This design was run with modified .lib files in place of the original ASAP7 PDK's. Gate delays, capacitances and power were changed (see the excerpt below), so these are not the results of the original ASAP7. The PDK's .lef, .gds and wire RC files are unchanged.

## src/rtl/mem_access_unit_if.sv

```systemverilog
// Request/response and data-memory signal bundle for the load/store unit.
// slave modport: the unit itself; master modport: the core plus attached memory.
// Ports: req_* handshake in, resp_* result out, memory strobes/address/data out, r_data_mem in.
interface mem_access_unit_if;
    logic        req_valid;
    logic        req_ready;
    logic        req_we;
    logic [2:0]  req_funct3;
    logic [31:0] req_addr;
    logic [31:0] req_wdata;

    logic        resp_valid;
    logic [31:0] resp_rdata;
    logic        resp_err;

    logic [31:0] data_addr;
    logic [31:0] w_data_mem;
    logic        r_en_mem;
    logic        w_en_mem;
    logic [1:0]  byte_sel;
    logic [31:0] r_data_mem;

    modport slave (
        input  req_valid, req_we, req_funct3, req_addr, req_wdata, r_data_mem,
        output req_ready, resp_valid, resp_rdata, resp_err,
               data_addr, w_data_mem, r_en_mem, w_en_mem, byte_sel
    );

    modport master (
        output req_valid, req_we, req_funct3, req_addr, req_wdata, r_data_mem,
        input  req_ready, resp_valid, resp_rdata, resp_err,
               data_addr, w_data_mem, r_en_mem, w_en_mem, byte_sel
    );
endinterface

```

## src/rtl/mem_access_unit.sv

```systemverilog
// MEM-stage load/store unit: one request -> one single-cycle memory access -> one response pulse.
// Latency: transfer at edge N, strobe in cycle N..N+1, resp_valid in cycle N+1..N+2.
// Backpressure: req_ready drops for the access cycle only; peak one access every 2 cycles.
// Ports: clk, rst (async active-low), bus (mem_access_unit_if.slave: req_*, resp_*, memory side).
// Optional: define MEM_MISALIGN_TRAP_EN to flag misaligned half/word accesses as errors.
module mem_access_unit #(
    parameter int unsigned DROM_SPACE = 1024
) (
    input  logic              clk,
    input  logic              rst,
    mem_access_unit_if.slave  bus
);

    typedef enum logic [1:0] {
        S_IDLE   = 2'd0,
        S_ACCESS = 2'd1,
        S_RESP   = 2'd2
    } state_t;

    state_t      r_state;
    state_t      w_state_nxt;

    logic        r_we;
    logic [2:0]  r_funct3;
    logic        r_err;
    logic [31:0] r_data_addr;
    logic [31:0] r_w_data_mem;
    logic [1:0]  r_byte_sel;
    logic [31:0] r_resp_rdata;
    logic        r_resp_err;

    logic        w_req_ready;
    logic        w_xfer;
    logic        w_access;
    logic        w_resp_valid;
    logic [32:0] w_size;
    logic [32:0] w_last_byte;
    logic        w_f3_bad;
    logic        w_range_bad;
    logic        w_misalign;
    logic        w_err;
    logic [31:0] w_ext_rdata;

    assign w_req_ready = (r_state != S_ACCESS);
    assign w_xfer      = bus.req_valid & w_req_ready;

    // Request checks, evaluated on the raw request so the error is known before the access.
    always_comb begin
        w_size = 33'd4;
        case (bus.req_funct3[1:0])
            2'b00:   w_size = 33'd1;
            2'b01:   w_size = 33'd2;
            default: w_size = 33'd4;
        endcase
        // 33-bit sum so an access near 0xFFFFFFFF cannot wrap back into range.
        w_last_byte = {1'b0, bus.req_addr} + w_size - 33'd1;
        w_range_bad = (w_last_byte >= 33'(DROM_SPACE));

        if (bus.req_we)
            w_f3_bad = (bus.req_funct3 > 3'd2);
        else
            w_f3_bad = (bus.req_funct3 == 3'b011) || (bus.req_funct3[2:1] == 2'b11);

`ifdef MEM_MISALIGN_TRAP_EN
        w_misalign = ((bus.req_funct3[1:0] == 2'b01) && bus.req_addr[0]) ||
                     ((bus.req_funct3[1:0] == 2'b10) && (bus.req_addr[1:0] != 2'b00));
`else
        w_misalign = 1'b0;
`endif
        w_err = w_f3_bad | w_range_bad | w_misalign;
    end

    // Load data extension from the latched funct3.
    always_comb begin
        w_ext_rdata = bus.r_data_mem;
        case (r_funct3)
            3'b000:  w_ext_rdata = {{24{bus.r_data_mem[7]}},  bus.r_data_mem[7:0]};
            3'b100:  w_ext_rdata = {24'd0,                    bus.r_data_mem[7:0]};
            3'b001:  w_ext_rdata = {{16{bus.r_data_mem[15]}}, bus.r_data_mem[15:0]};
            3'b101:  w_ext_rdata = {16'd0,                    bus.r_data_mem[15:0]};
            default: w_ext_rdata = bus.r_data_mem;
        endcase
    end

    // FSM next state and state-derived controls.
    always_comb begin
        w_state_nxt  = r_state;
        w_access     = 1'b0;
        w_resp_valid = 1'b0;
        case (r_state)
            S_IDLE: begin
                if (w_xfer) w_state_nxt = S_ACCESS;
            end
            S_ACCESS: begin
                w_access    = 1'b1;
                w_state_nxt = S_RESP;
            end
            S_RESP: begin
                w_resp_valid = 1'b1;
                w_state_nxt  = w_xfer ? S_ACCESS : S_IDLE;
            end
            default: w_state_nxt = S_IDLE;
        endcase
    end

    always_ff @(posedge clk or negedge rst) begin
        if (!rst) r_state <= S_IDLE;
        else      r_state <= w_state_nxt;
    end

    // Request latch. Memory-side address/data/size only change for accesses that will
    // actually strobe, so they hold their last legal values across errors and idle.
    always_ff @(posedge clk or negedge rst) begin
        if (!rst) begin
            r_we         <= 1'b0;
            r_funct3     <= 3'd0;
            r_err        <= 1'b0;
            r_data_addr  <= 32'd0;
            r_w_data_mem <= 32'd0;
            r_byte_sel   <= 2'b00;
        end else if (w_xfer) begin
            r_we     <= bus.req_we;
            r_funct3 <= bus.req_funct3;
            r_err    <= w_err;
            if (!w_err) begin
                r_data_addr  <= bus.req_addr;
                r_w_data_mem <= bus.req_wdata;
                r_byte_sel   <= bus.req_funct3[1:0];
            end
        end
    end

    // Response capture at the end of the access cycle.
    always_ff @(posedge clk or negedge rst) begin
        if (!rst) begin
            r_resp_rdata <= 32'd0;
            r_resp_err   <= 1'b0;
        end else if (w_access) begin
            r_resp_err   <= r_err;
            r_resp_rdata <= (r_err || r_we) ? 32'd0 : w_ext_rdata;
        end
    end

    assign bus.req_ready  = w_req_ready;
    assign bus.resp_valid = w_resp_valid;
    assign bus.resp_rdata = r_resp_rdata;
    assign bus.resp_err   = r_resp_err;
    assign bus.r_en_mem   = w_access & ~r_err & ~r_we;
    assign bus.w_en_mem   = w_access & ~r_err &  r_we;
    assign bus.data_addr  = r_data_addr;
    assign bus.w_data_mem = r_w_data_mem;
    assign bus.byte_sel   = r_byte_sel;

endmodule

```

## src/flat_wrapper.sv

```systemverilog
// flat-port wrapper written by rule: the top's interface ports become plain ports
module mem_access_unit_flat 
#(
    parameter int unsigned DROM_SPACE = 1024
)
  (clk, rst, bus_req_valid, bus_req_we, bus_req_funct3, bus_req_addr, bus_req_wdata, bus_r_data_mem, bus_req_ready, bus_resp_valid, bus_resp_rdata, bus_resp_err, bus_data_addr, bus_w_data_mem, bus_r_en_mem, bus_w_en_mem, bus_byte_sel);
  mem_access_unit_if bus_i ();
  input  logic clk;
  input  logic rst;
  input wire logic [$bits(bus_i.req_valid)-1:0] bus_req_valid;
  input wire logic [$bits(bus_i.req_we)-1:0] bus_req_we;
  input wire logic [$bits(bus_i.req_funct3)-1:0] bus_req_funct3;
  input wire logic [$bits(bus_i.req_addr)-1:0] bus_req_addr;
  input wire logic [$bits(bus_i.req_wdata)-1:0] bus_req_wdata;
  input wire logic [$bits(bus_i.r_data_mem)-1:0] bus_r_data_mem;
  output wire logic [$bits(bus_i.req_ready)-1:0] bus_req_ready;
  output wire logic [$bits(bus_i.resp_valid)-1:0] bus_resp_valid;
  output wire logic [$bits(bus_i.resp_rdata)-1:0] bus_resp_rdata;
  output wire logic [$bits(bus_i.resp_err)-1:0] bus_resp_err;
  output wire logic [$bits(bus_i.data_addr)-1:0] bus_data_addr;
  output wire logic [$bits(bus_i.w_data_mem)-1:0] bus_w_data_mem;
  output wire logic [$bits(bus_i.r_en_mem)-1:0] bus_r_en_mem;
  output wire logic [$bits(bus_i.w_en_mem)-1:0] bus_w_en_mem;
  output wire logic [$bits(bus_i.byte_sel)-1:0] bus_byte_sel;
  assign bus_i.req_valid = bus_req_valid;
  assign bus_i.req_we = bus_req_we;
  assign bus_i.req_funct3 = bus_req_funct3;
  assign bus_i.req_addr = bus_req_addr;
  assign bus_i.req_wdata = bus_req_wdata;
  assign bus_i.r_data_mem = bus_r_data_mem;
  assign bus_req_ready = bus_i.req_ready;
  assign bus_resp_valid = bus_i.resp_valid;
  assign bus_resp_rdata = bus_i.resp_rdata;
  assign bus_resp_err = bus_i.resp_err;
  assign bus_data_addr = bus_i.data_addr;
  assign bus_w_data_mem = bus_i.w_data_mem;
  assign bus_r_en_mem = bus_i.r_en_mem;
  assign bus_w_en_mem = bus_i.w_en_mem;
  assign bus_byte_sel = bus_i.byte_sel;
  mem_access_unit #(.DROM_SPACE(DROM_SPACE)) u_core (.clk(clk), .rst(rst), .bus(bus_i));
endmodule
```

## config.mk

```make
export PLATFORM = asap7
export DESIGN_NAME = mem_access_unit_flat
export DESIGN_NICKNAME = d
export VERILOG_FILES = /design/src/rtl/mem_access_unit_if.sv /design/src/rtl/mem_access_unit.sv /design/src/flat_wrapper.sv
export SDC_FILE = /design/constraint.sdc
export NUM_CORES = 1
export LEC_CHECK = 0
export BC_NLDM_LIB_FILES = /design/modified/asap7sc7p5t_AO_RVT_FF_nldm_211120.lib /design/modified/asap7sc7p5t_INVBUF_RVT_FF_nldm_220122.lib /design/modified/asap7sc7p5t_OA_RVT_FF_nldm_211120.lib /design/modified/asap7sc7p5t_SIMPLE_RVT_FF_nldm_211120.lib /design/modified/asap7sc7p5t_SEQ_RVT_FF_nldm_220123.lib
export BUFFER_PORTS_ARGS = -buffer_cell BUFx2_ASAP7_75t_R
export CAP_MARGIN = 20
export CELL_PAD_IN_SITES_DETAIL_PLACEMENT = 0
export CELL_PAD_IN_SITES_GLOBAL_PLACEMENT = 2
export CORE_ASPECT_RATIO = 0.6
export CORE_MARGIN = 0.75
export CORE_UTILIZATION = 34
export CORNER = BC
export CTS_CLUSTER_DIAMETER = 20
export CTS_CLUSTER_SIZE = 25
export DETAILED_ROUTE_END_ITERATION = 10
export PLACE_DENSITY = 0.83
export SYNTH_ARGS = -nofsm -noshare
export SYNTH_HDL_FRONTEND = slang
export SYNTH_SLANG_ARGS = --single-unit
```

## constraint.sdc

```tcl
# times in ps, capacitances in fF
create_clock -name clk -period 396 [get_ports clk]
set_clock_uncertainty 5 [all_clocks]
set_input_delay 79.2 -clock clk [delete_from_list [all_inputs] [get_ports clk]]
set_output_delay 79.2 -clock clk [all_outputs]
set_load 1 [all_outputs]
```

## asap7_excerpts/config.mk

```make
# From asap7/config.mk (excerpt)
# The design's config.mk overrides what is set with ?=.
export DONT_USE_CELLS          = *x1p*_ASAP7* *xp*_ASAP7*
export DONT_USE_CELLS          += SDF* ICG*
export IO_PLACER_H             ?= M4
export IO_PLACER_V             ?= M5
export MIN_ROUTING_LAYER       ?= M2
export MIN_CLK_ROUTING_LAYER   ?= M4
export MAX_ROUTING_LAYER       ?= M7
```

## asap7_excerpts/tech.lef

```lef
# From asap7/lef/asap7_tech_1x_201209.lef (excerpt)
LAYER M2
  TYPE ROUTING ;
  DIRECTION HORIZONTAL ;
  WIDTH 0.018 ;
  PITCH 0.045 0.036 ;
END M2
LAYER M3
  TYPE ROUTING ;
  DIRECTION VERTICAL ;
  PITCH 0.036 ;
  WIDTH 0.018 ;
END M3
LAYER M4
  TYPE ROUTING ;
  DIRECTION HORIZONTAL ;
  PITCH 0.048 ;
  WIDTH 0.024 ;
END M4
LAYER M5
  TYPE ROUTING ;
  DIRECTION VERTICAL ;
  PITCH 0.048 ;
  WIDTH 0.024 ;
END M5
LAYER M6
  TYPE ROUTING ;
  DIRECTION HORIZONTAL ;
  PITCH 0.064 ;
  WIDTH 0.032 ;
END M6
LAYER M7
  TYPE ROUTING ;
  DIRECTION VERTICAL ;
  PITCH 0.064 ;
  WIDTH 0.032 ;
  TYPE ROUTING ;
  DIRECTION VERTICAL ;
END M7
# From asap7/lef/asap7sc7p5t_28_R_1x_220121a.lef (excerpt)
SITE asap7sc7p5t
  CLASS CORE ;
  SIZE 0.054 BY 0.270 ;
END asap7sc7p5t
```

## asap7_excerpts/setRC.tcl

```tcl
# From asap7/setRC.tcl (excerpt)
# Resistance in kohm and capacitance in fF, per um of wire. Final timing uses extracted values instead.
set_layer_rc -layer M2 -resistance 4.62311E-02 -capacitance 1.84542E-01
set_layer_rc -layer M3 -resistance 3.63251E-02 -capacitance 1.53955E-01
set_layer_rc -layer M4 -resistance 2.03083E-02 -capacitance 1.89434E-01
set_layer_rc -layer M5 -resistance 1.93005E-02 -capacitance 1.71593E-01
set_layer_rc -layer M6 -resistance 1.18619E-02 -capacitance 1.76146E-01
set_layer_rc -layer M7 -resistance 1.25311E-02 -capacitance 1.47030E-01
set_wire_rc -signal -resistance 3.23151E-02 -capacitance 1.73323E-01
set_wire_rc -clock -resistance 5.13971E-02 -capacitance 1.44549E-01
```

## asap7_excerpts/modified/cells.lib

```liberty
/* modified .lib (not the original values) */
/* Excerpt of the modified library that the flow read. Cells: for some kinds of gate, the type with
   the most instances after synthesis. Some cells of the worst setup path after synthesis are
   included. Some of that path's arcs have their delay table, with only the index points near the
   path's slews and loads. Further tables are examples, with their first few index points only. All
   files have the units and conditions of the first. Everything else is left out. */
/* /design/modified/asap7sc7p5t_AO_RVT_FF_nldm_211120.lib (modified) */
library (asap7sc7p5t_AO_RVT_FF_nldm_211120) {
  delay_model : table_lookup;
  capacitive_load_unit (1,ff);
  leakage_power_unit : "1pW";
  time_unit : "1ps";
  voltage_unit : "1V";
  nom_voltage : 0.77;
  lu_table_template (delay_template_7x7_x1) {
    variable_1 : input_net_transition;
    variable_2 : total_output_net_capacitance;
  }
  cell (AOI21x1_ASAP7_75t_R) {
    area : 0.11664;
    leakage_power () {
      value : 58.9786;
    }
    pin (Y) {
      direction : output;
      function : "(!A1 * !B) + (!A2 * !B)";
      max_capacitance : 23.04;
      timing () {
        related_pin : "A2";
        timing_sense : negative_unate;
        timing_type : combinational;
        cell_rise (delay_template_7x7_x1) {
          index_1 ("5, 10");
          index_2 ("0.36, 0.72");
          values ( \
            "5.4938, 6.28804", \
            "6.44541, 7.28363" \
          );
        }
      }
    }
    pin (A1) {
      direction : input;
      capacitance : 1.30178;
    }
    pin (A2) {
      direction : input;
      capacitance : 1.14426;
    }
    pin (B) {
      direction : input;
      capacitance : 1.3037;
    }
  }
}
/* /design/modified/asap7sc7p5t_INVBUF_RVT_FF_nldm_220122.lib (modified) */
library (asap7sc7p5t_INVBUF_RVT_FF_nldm_211120) {
  lu_table_template (delay_template_7x7_x1) {
    variable_1 : input_net_transition;
    variable_2 : total_output_net_capacitance;
  }
  power_lut_template (power_template_7x7_x1) {
    variable_1 : input_transition_time;
    variable_2 : total_output_net_capacitance;
  }
  cell (BUFx12f_ASAP7_75t_R) {
    area : 0.26244;
    pin (Y) {
      direction : output;
      function : "A";
      max_capacitance : 368.64;
      timing () {
        related_pin : "A";
        timing_sense : positive_unate;
        timing_type : combinational;
        cell_fall (delay_template_7x7_x1) {
          index_1 ("10, 20, 40");
          index_2 ("5.76, 11.52, 23.04");
          values ( \
            "13.7163, 15.447, 18.3543", \
            "16.6961, 18.4401, 21.3647", \
            "21.0121, 22.8455, 25.8669" \
          );
        }
      }
    }
    pin (A) {
      direction : input;
      capacitance : 2.60175;
    }
  }
  cell (BUFx2_ASAP7_75t_R) {
    area : 0.0729;
    leakage_power () {
      value : 65.2339;
    }
    pin (Y) {
      direction : output;
      function : "A";
      max_capacitance : 92.16;
    }
    pin (A) {
      direction : input;
      capacitance : 0.577042;
    }
  }
  cell (INVx1_ASAP7_75t_R) {
    area : 0.04374;
    leakage_power () {
      value : 13.6988;
    }
    pin (Y) {
      direction : output;
      function : "!A";
      max_capacitance : 46.08;
      timing () {
        related_pin : "A";
        timing_sense : negative_unate;
        timing_type : combinational;
        cell_rise (delay_template_7x7_x1) {
          index_1 ("5, 10, 20");
          index_2 ("0.72, 1.44");
          values ( \
            "4.73622, 6.5371", \
            "6.08402, 8.07062", \
            "7.99143, 10.6302" \
          );
        }
      }
      internal_power () {
        related_pin : "A";
        rise_power (power_template_7x7_x1) {
          index_1 ("5, 10, 20");
          index_2 ("0.72, 1.44");
          values ( \
            "0.216998, 0.223488", \
            "0.208932, 0.212838", \
            "0.21175, 0.213276" \
          );
        }
      }
    }
    pin (A) {
      direction : input;
      capacitance : 0.793111;
    }
  }
}
/* /design/modified/asap7sc7p5t_OA_RVT_FF_nldm_211120.lib (modified) */
library (asap7sc7p5t_OA_RVT_FF_nldm_211120) {
  lu_table_template (delay_template_7x7_x1) {
    variable_1 : input_net_transition;
    variable_2 : total_output_net_capacitance;
  }
  cell (OA21x2_ASAP7_75t_R) {
    area : 0.10206;
    leakage_power () {
      value : 42.6215;
    }
    pin (Y) {
      direction : output;
      function : "(A1 * B) + (A2 * B)";
      max_capacitance : 92.16;
      timing () {
        related_pin : "A2";
        timing_sense : positive_unate;
        timing_type : combinational;
        cell_fall (delay_template_7x7_x1) {
          index_1 ("5, 10, 20");
          index_2 ("1.44, 2.88, 5.76");
          values ( \
            "16.7219, 19.182, 23.2644", \
            "18.105, 20.5147, 24.5934", \
            "21.0749, 23.4963, 27.5657" \
          );
        }
      }
    }
    pin (A1) {
      direction : input;
      capacitance : 0.772946;
    }
    pin (A2) {
      direction : input;
      capacitance : 0.810612;
    }
    pin (B) {
      direction : input;
      capacitance : 0.795401;
    }
  }
}
/* /design/modified/asap7sc7p5t_SIMPLE_RVT_FF_nldm_211120.lib (modified) */
library (asap7sc7p5t_SIMPLE_RVT_FF_nldm_250407) {
  lu_table_template (delay_template_7x7) {
    variable_1 : input_net_transition;
    variable_2 : total_output_net_capacitance;
  }
  power_lut_template (power_template_7x7) {
    variable_1 : input_transition_time;
    variable_2 : total_output_net_capacitance;
  }
  cell (AND4x1_ASAP7_75t_R) {
    area : 0.10206;
    cell_leakage_power : 24.3396;
    leakage_power () {
      value : 24.3396;
    }
    pin (Y) {
      direction : output;
      function : "(A * B * C * D)";
      max_capacitance : 46.08;
      internal_power () {
        related_pin : "D";
        rise_power (power_template_7x7) {
          index_1 ("5, 10");
          index_2 ("0.72, 1.44");
          values ( \
            "0.551914, 0.56237", \
            "0.53773, 0.547984" \
          );
        }
      }
    }
    pin (A) {
      direction : input;
      capacitance : 0.835139;
    }
    pin (B) {
      direction : input;
      capacitance : 0.779601;
    }
    pin (C) {
      direction : input;
      capacitance : 0.777381;
    }
    pin (D) {
      direction : input;
      capacitance : 0.800171;
    }
  }
  cell (AND5x1_ASAP7_75t_R) {
    area : 0.11664;
    pin (Y) {
      direction : output;
      function : "(A * B * C * D * E)";
      max_capacitance : 368.64;
      timing () {
        related_pin : "C";
        timing_sense : positive_unate;
        timing_type : combinational;
        cell_rise (delay_template_7x7) {
          index_1 ("5, 10");
          index_2 ("5.76, 11.52");
          values ( \
            "28.5731, 39.3933", \
            "29.1578, 39.9838" \
          );
        }
      }
    }
    pin (A) {
      direction : input;
      capacitance : 0.718542;
    }
    pin (B) {
      direction : input;
      capacitance : 0.66172;
    }
    pin (C) {
      direction : input;
      capacitance : 0.659925;
    }
    pin (D) {
      direction : input;
      capacitance : 0.659516;
    }
    pin (E) {
      direction : input;
      capacitance : 0.711714;
    }
  }
  cell (NAND2x1_ASAP7_75t_R) {
    area : 0.08748;
    cell_leakage_power : 40.1625;
    leakage_power () {
      value : 40.1625;
    }
    pin (Y) {
      direction : output;
      function : "(!A) + (!B)";
      max_capacitance : 46.08;
    }
    pin (A) {
      direction : input;
      capacitance : 1.30557;
    }
    pin (B) {
      direction : input;
      capacitance : 1.30747;
    }
  }
  cell (NAND3x2_ASAP7_75t_R) {
    area : 0.2916;
    pin (Y) {
      direction : output;
      function : "(!A) + (!B) + (!C)";
      max_capacitance : 92.16;
      timing () {
        related_pin : "C";
        timing_sense : negative_unate;
        timing_type : combinational;
        cell_fall (delay_template_7x7) {
          index_1 ("5, 10, 20, 40");
          index_2 ("1.44, 2.88, 5.76, 11.52");
          values ( \
            "4.34759, 5.27187, 7.07761, 10.6401", \
            "4.8401, 5.8065, 7.62705, 11.1996", \
            "5.43773, 6.48942, 8.44589, 12.1023", \
            "6.13107, 7.34843, 9.51551, 13.4647" \
          );
        }
      }
    }
    pin (A) {
      direction : input;
      capacitance : 3.49823;
    }
    pin (B) {
      direction : input;
      capacitance : 3.41334;
    }
    pin (C) {
      direction : input;
      capacitance : 3.16693;
    }
  }
  cell (NOR2x1_ASAP7_75t_R) {
    area : 0.08748;
    cell_leakage_power : 17.8904;
    leakage_power () {
      value : 17.8904;
    }
    pin (Y) {
      direction : output;
      function : "(!A * !B)";
      max_capacitance : 46.08;
      timing () {
        related_pin : "A";
        timing_sense : negative_unate;
        timing_type : combinational;
        cell_rise (delay_template_7x7) {
          index_1 ("5, 10");
          index_2 ("0.72, 1.44, 2.88");
          values ( \
            "5.21697, 6.66946, 9.51034", \
            "6.15405, 7.6529, 10.508" \
          );
        }
      }
    }
    pin (A) {
      direction : input;
      capacitance : 1.35091;
    }
    pin (B) {
      direction : input;
      capacitance : 1.3692;
    }
  }
  cell (OR4x1_ASAP7_75t_R) {
    area : 0.10206;
    cell_leakage_power : 28.6818;
    leakage_power () {
      value : 28.6818;
    }
    pin (Y) {
      direction : output;
      function : "(A) + (B) + (C) + (D)";
      max_capacitance : 46.08;
    }
    pin (A) {
      direction : input;
      capacitance : 0.683207;
    }
    pin (B) {
      direction : input;
      capacitance : 0.638191;
    }
    pin (C) {
      direction : input;
      capacitance : 0.636827;
    }
    pin (D) {
      direction : input;
      capacitance : 0.655661;
    }
  }
  cell (OR5x1_ASAP7_75t_R) {
    area : 0.11664;
    pin (Y) {
      direction : output;
      function : "(A) + (B) + (C) + (D) + (E)";
      max_capacitance : 46.08;
      timing () {
        related_pin : "C";
        timing_sense : positive_unate;
        timing_type : combinational;
        cell_fall (delay_template_7x7) {
          index_1 ("5, 10, 20");
          index_2 ("2.88, 5.76");
          values ( \
            "23.603, 28.8691", \
            "24.1858, 29.4529", \
            "25.2953, 30.5632" \
          );
        }
      }
    }
    pin (A) {
      direction : input;
      capacitance : 0.590034;
    }
    pin (B) {
      direction : input;
      capacitance : 0.543377;
    }
    pin (C) {
      direction : input;
      capacitance : 0.541293;
    }
    pin (D) {
      direction : input;
      capacitance : 0.541715;
    }
    pin (E) {
      direction : input;
      capacitance : 0.584115;
    }
  }
  cell (TIEHIx1_ASAP7_75t_R) {
    area : 0.04374;
    cell_leakage_power : 0.33729;
    leakage_power () {
      value : 0.33729;
    }
    pin (H) {
      direction : output;
      function : "1";
    }
  }
  cell (XNOR2x2_ASAP7_75t_R) {
    area : 0.16038;
    cell_leakage_power : 77.1825;
    leakage_power () {
      value : 77.1825;
    }
    pin (Y) {
      direction : output;
      function : "(A * B) + (!A * !B)";
      max_capacitance : 92.16;
      timing () {
        related_pin : "B";
        timing_sense : non_unate;
        timing_type : combinational;
        cell_rise (delay_template_7x7) {
          index_1 ("5, 10");
          index_2 ("1.44, 2.88");
          values ( \
            "13.3851, 14.8853", \
            "14.3537, 15.8493" \
          );
        }
      }
    }
    pin (A) {
      direction : input;
      capacitance : 1.09306;
    }
    pin (B) {
      direction : input;
      capacitance : 1.02448;
    }
  }
}
/* /design/modified/asap7sc7p5t_SEQ_RVT_FF_nldm_220123.lib (modified) */
library (asap7sc7p5t_SEQ_RVT_FF_nldm_220123) {
  lu_table_template (delay_template_7x7) {
    variable_1 : input_net_transition;
    variable_2 : total_output_net_capacitance;
  }
  power_lut_template (passive_power_template_7x1) {
    variable_1 : input_transition_time;
  }
  cell (DFFASRHQNx1_ASAP7_75t_R) {
    area : 0.37908;
    leakage_power () {
      value : 131.563;
    }
    pin (QN) {
      direction : output;
      function : "IQN";
      max_capacitance : 46.08;
      timing () {
        related_pin : "CLK";
        timing_sense : non_unate;
        timing_type : rising_edge;
        cell_rise (delay_template_7x7) {
          index_1 ("5, 10");
          index_2 ("0.72, 1.44");
          values ( \
            "38.0522, 41.6901", \
            "39.6128, 43.261" \
          );
        }
      }
    }
    pin (CLK) {
      direction : input;
      capacitance : 0.56353;
      internal_power () {
        when : "(!D * !RESETN * !SETN * !QN)";
        rise_power (passive_power_template_7x1) {
          index_1 ("5, 10, 20");
          values ( \
            "0.48168, 0.47471, 0.46796" \
          );
        }
      }
    }
    pin (D) {
      direction : input;
      capacitance : 0.69824;
    }
    pin (RESETN) {
      direction : input;
      capacitance : 0.899258;
    }
    pin (SETN) {
      direction : input;
      capacitance : 1.3042;
    }
    ff (IQN,IQNN) {
      clear : "!SETN";
      clocked_on : "CLK";
      next_state : "!D";
      preset : "!RESETN";
    }
  }
}
```

The following results are with the modified .lib, not the original.
==> The excerpt's cells in the synthesized netlist <==
{ "synth_cell_usage": {"columns": ["cell", "count", "area_um2"], "rows": [
  ["INVx1", 166, 7.261],
  ["DFFASRHQNx1", 106, 40.182],
  ["AND4x1", 56, 5.715],
  ["AOI21x1", 49, 5.715],
  ["BUFx2", 40, 2.916],
  ["XNOR2x2", 19, 3.047],
  ["OA21x2", 18, 1.837],
  ["NOR2x1", 15, 1.312],
  ["AND5x1", 14, 1.633],
  ["NAND2x1", 14, 1.225],
  ["OR4x1", 13, 1.327],
  ["BUFx12f", 4, 1.050],
  ["OR5x1", 4, 0.467],
  ["NAND3x2", 1, 0.292],
  ["TIEHIx1", 1, 0.044],
  ["other types (24)", 216, 23.153],
  ["all cells", 736, 97.176]
]} }

==> Worst setup path after synthesis, arc by arc <==
Ideal clock, no wire load.
{ "synth_path_start": {"path_kind": "input to register", "port_arrival_ps": 79.2} }
{ "synth_arcs": {"columns": ["cell", "arc", "edge_in_out", "input_transition_ps", "fanout", "output_load_fF", "cell_delay_ps", "out_arrival_ps"], "rows": [
  ["BUFx4f", "A to Y", "fall to fall", 0.0, 7, 6.18, 13.5, 92.7],
  ["OR5x1", "C to Y", "fall to fall", 10.9, 4, 3.86, 26.1, 118.7],
  ["OA21x2", "A2 to Y", "fall to fall", 16.9, 3, 1.96, 21.0, 139.8],
  ["OR3x1", "B to Y", "fall to fall", 9.4, 1, 0.81, 12.7, 152.4],
  ["OA21x2", "A2 to Y", "fall to fall", 5.6, 2, 1.57, 17.1, 169.6],
  ["XNOR2x2", "B to Y", "fall to rise", 8.4, 1, 0.66, 13.2, 182.8],
  ["AND5x1", "C to Y", "rise to rise", 4.6, 1, 0.76, 19.1, 201.9],
  ["OA222x2", "C1 to Y", "rise to rise", 8.7, 1, 1.33, 25.5, 227.4],
  ["BUFx6f", "A to Y", "rise to rise", 10.8, 9, 8.68, 16.0, 243.4],
  ["NAND3x2", "C to Y", "rise to fall", 12.0, 4, 4.44, 6.9, 250.3],
  ["BUFx12f", "A to Y", "fall to fall", 11.4, 10, 12.92, 16.2, 266.6],
  ["BUFx12f", "A to Y", "fall to fall", 10.0, 10, 11.44, 15.4, 282.0],
  ["AOI21x1", "A2 to Y", "fall to rise", 9.2, 1, 0.70, 7.1, 289.1]
]} }
{ "synth_path_end": {"arrival_ps": 289.1, "t_required_ps": 375.6, "path_slack_ps": 86.6} }

The following results are with the modified .lib, not the original.
==> summary.md <==
| Metric | Value |
|---|---|
| Post-synthesis sequential area ratio | `41.4%` |
| WP data required | `428 ps` |
| Total Nets Final | `1113` |
| DIE AREA | `340 um^2` |
| Power Dens Cells | `8050 nW/um^2` |
| M4 routed WL | `324 um` |
| Largest net degree at the start of global routing | `49` |
| CP arrival | `352 ps` |
| Post-synth top flop | `DFFASRHQNx1` |
| Vias in the first global route | `7100` |
| Hold buffers post-CTS | `0` |
| Share of synthesized registers carrying an async set or reset | `100%` |
| Sequential share of power | `43.3%` |
| Drt via density | `7.16` |
| Die width | `23.3 um` |
| Critical path peak fanout | `44` |
| Num CTS Buffers | `9` |
| Share of cells above drive strength 1 | `33.0%` |
| First-pass GRT wire length | `3.87 mm` |
| Cell internal pwr | `0.676 mW` |
| CTS root buf | `BUFx8` |
| Final Hold Fails | `0` |
| Synth Register Bits | `106` |
| Worst Max-Slew Pin Slew | `123 ps` |
| Setup repair bufs after CTS | `0` |
| Dpl hpwl | `1.96 mm` |
| Port bufs | `205` |
| Fin Hold WS | `33.8 ps` |
| Status | `finished clean` |
| Congestion Overflow GR | `0` |
| Peak VDD IR | `0.00574 V` |
| Post-Syn Instances | `736` |
| Maximum clock rate | `3120 MHz` |
| Crit Path Class | `input pin to flop` |
| Wire length per cell | `2.31 um` |
| CP peak stage delay | `45 ps` |
| Worst r2r dst | `u_core.bus.w_data_mem[21]` |
| Yosys warns | `1` |
| Synth Area per Inst | `0.132 um^2` |
| H-tree depth | `3` |
| CTS clk-pin slew, worst paths | `15 ps` |
| Post-Place Worst Slack | `45.8 ps` |
| Net Sw Frac | `28.5%` |
| Crit share post-route | `80.9%` |
| Mapped Area | `97.2 um^2` |
| Inserted Diodes | `0` |
| Setup crit end kind | `flop` |
| Hold WC Path Type | `input pin to asynchronous set/reset pin` |
| Clk pwr share | `35.7%` |
| R2R cell count | `10` |
| WL M2 | `1.10 mm` |
| Endpoints failing setup | `0` |
| Launching element type of the critical path | `input pin` |
| Synth unique cells | `39` |
| Row count | `48` |
| DR DRC count | `0` |
| Die Y | `14.6 um` |
| Initial DRT Pass Iterations | `4` |
| R2r setup slk | `117 ps` |
| Crit-path most repeated cell | `AND4x1` |
| Max-cap violations | `0` |
| Final WS setup | `75.8 ps` |
| DRT Wirelength | `2.56 mm` |
| CTS Buffer Depth | `2` |
| TNS Setup | `0 ps` |
| Minimum clock period | `320 ps` |
| CP max stage cell | `BUFx3` |
| Final GP Congestion | `0.585` |
| Slew margin rel. | `61.5%` |
| P_sw | `0.270 mW` |
| Crit path cell chain | `BUFx2 -> NOR3x1 -> AO32x1 -> AND4x1 -> OA21x2 -> OR3x1 -> AND4x1 -> OA222x2 -> BUFx3 -> AND4x1 -> AOI21x1` |
| First DRT Iteration DRCs | `217` |
| RSZ-0062 raised after global routing | `no` |
| M3 wire length | `996 um` |
| Slew Limit Fails | `0` |
| CTS tree | `built` |
| # fillers | `1577` |
| CORE AREA | `283 um^2` |
| Worst r2r src | `u_core.r_state[0]` |
| I/O pin total | `206` |
| CTS-repair resized insts | `0` |
| Starting Density | `34.4%` |
| Leakage | `41.0 nW` |
| Via Count | `7953` |
| Comb power frac | `21.1%` |
| Worst-skew pair later-pin latency | `44 ps` |
| DRT antenna net count | `0` |
| Clock sink total | `106` |
| Synthesis-to-finish area growth | `21.0%` |
| All-Layer GR Usage | `9.10%` |
-- kinds of logic after synthesis --
logic type	count (synthesis)	share of synthesized area (%)
AND/OR/NAND/NOR	205	21.6
XOR/XNOR	22	3.63
buffers and inverters	225	13.1
flip-flops	106	41.4
AO/OA/AOI/OAI	177	20.2
other	1	0.0450
-- synthesized netlist by cell type (2+ instances only) --
cell type | n | area [um^2]
AND2x2 | 41 | 3.59
AND3x1 | 13 | 1.14
AND4x1 | 56 | 5.72
AND5x1 | 14 | 1.63
AND5x2 | 2 | 0.583
AO21x1 | 48 | 4.20
AO221x1 | 2 | 0.292
AO31x2 | 3 | 0.700
AO32x1 | 39 | 4.55
AOI21x1 | 49 | 5.72
BUFx12f | 4 | 1.05
BUFx2 | 40 | 2.92
BUFx3 | 11 | 0.962
BUFx6f | 3 | 0.437
DFFASRHQNx1 | 106 | 40.2
INVx1 | 166 | 7.26
NAND2x1 | 14 | 1.22
NAND3x1 | 4 | 0.642
NOR2x1 | 15 | 1.31
NOR3x1 | 8 | 1.28
OA211x2 | 3 | 0.350
OA21x2 | 18 | 1.84
OAI21x1 | 10 | 1.17
OR2x2 | 8 | 0.700
OR3x1 | 10 | 0.875
OR4x1 | 13 | 1.33
OR5x1 | 4 | 0.467
XNOR2x2 | 19 | 3.05
XOR2x2 | 3 | 0.481
-- final cells by class --
type                    instances  area, um^2  share of cell area, %
multi-input cells             404        44.2                   37.6
flip-flops and latches        106        40.2                   34.2
repair buffers                217        16.4                   13.9
inverters                     166        7.26                   6.17
tie cells                     106        4.64                   3.94
well taps                      96        2.80                   2.38
clock buffers                  10        1.65                   1.40
clock inverters                 6       0.496                  0.422
-- layout by cell type, fill, tap and decap left out, types with 4 or more instances in the layout --
cell           n
BUFx2        205
INVx1        166
DFFASRHQNx1  106
TIEHIx1      106
AND4x1        56
AOI21x1       49
AO21x1        48
AND2x2        41
AO32x1        39
XNOR2x2       19
OA21x2        18
NOR2x1        15
NAND2x1       14
AND5x1        14
AND3x1        13
OR4x1         13
OR3x1         10
OAI21x1       10
BUFx3         10
BUFx8          9
NOR3x1         8
OR2x2          8
NAND3x1        4
OR5x1          4
-- worst max-delay path: cells and delay by family --
kind / cells / cell delay (ps)
and+or+nand+nor: 5 / 88
AOI/OAI and AO/OA: 4 / 85
buffers and inverters: 2 / 71
-- worst max path at each step --
stage                      from                         to  slack (ps)  cells after the start
5_1_grt        bus_req_addr[21]  u_core.bus.w_data_mem[14]          79                     11
2_1_floorplan   bus_req_addr[8]     u_core.bus.byte_sel[0]          87                     13
4_1_cts        bus_req_addr[21]  u_core.bus.w_data_mem[16]          92                     11
3_5_place_dp   bus_req_addr[21]  u_core.bus.w_data_mem[16]          46                     11
3_3_place_gp   bus_req_addr[21]  u_core.bus.w_data_mem[14]          46                     11
6_report       bus_req_addr[21]  u_core.bus.w_data_mem[20]          76                     11
-- sequential cells by signal, summed over array words and instances, names as in the netlist --
signal,count
u_core.bus.data_addr,32
u_core.r_we,1
u_core.bus.byte_sel,2
u_core.r_funct3,3
u_core.r_err,1
u_core.bus.resp_rdata,32
u_core.bus.w_data_mem,32
u_core.r_state,2
u_core.bus.resp_err,1
-- metal layers --
metal / up-vias / share of wire, % / global-route usage (%)
M7: - / 0 / 0
M6: 0 / 0 / 0
M5: 0 / 5.4 / 3.13
M4: 133 / 13 / 4.17
M3: 575 / 39 / 14.0
M2: 4309 / 43 / 24.1
M1: 2936 / - / -
-- power by group through the flow --
| stage | clock (mW) | sequential (mW) | combinational [mW] |
|---|---|---|---|
| after floorplan | 0 | 0.419 | 0.152 |
| after global placement | 0 | 0.421 | 0.197 |
| after CTS | 0.343 | 0.410 | 0.199 |
| after detailed placement | 0 | 0.421 | 0.199 |
| final | 0.337 | 0.409 | 0.199 |
| after global routing | 0.354 | 0.409 | 0.208 |
-- stage by stage --
step / power (mW) / utilization [%] / cell area, um^2 / std cells
finish: 0.946 / 41.6 / 118 / 1111
global route: 0.971 / 41.6 / 118 / 1111
CTS: 0.952 / 41.6 / 118 / 1111
detailed placement: 0.619 / 40.8 / 115 / 1095
global placement: 0.618 / 40.7 / 115 / 1094
floorplan: 0.571 / - / 102 / 841
(Power assumes the default switching activity.)
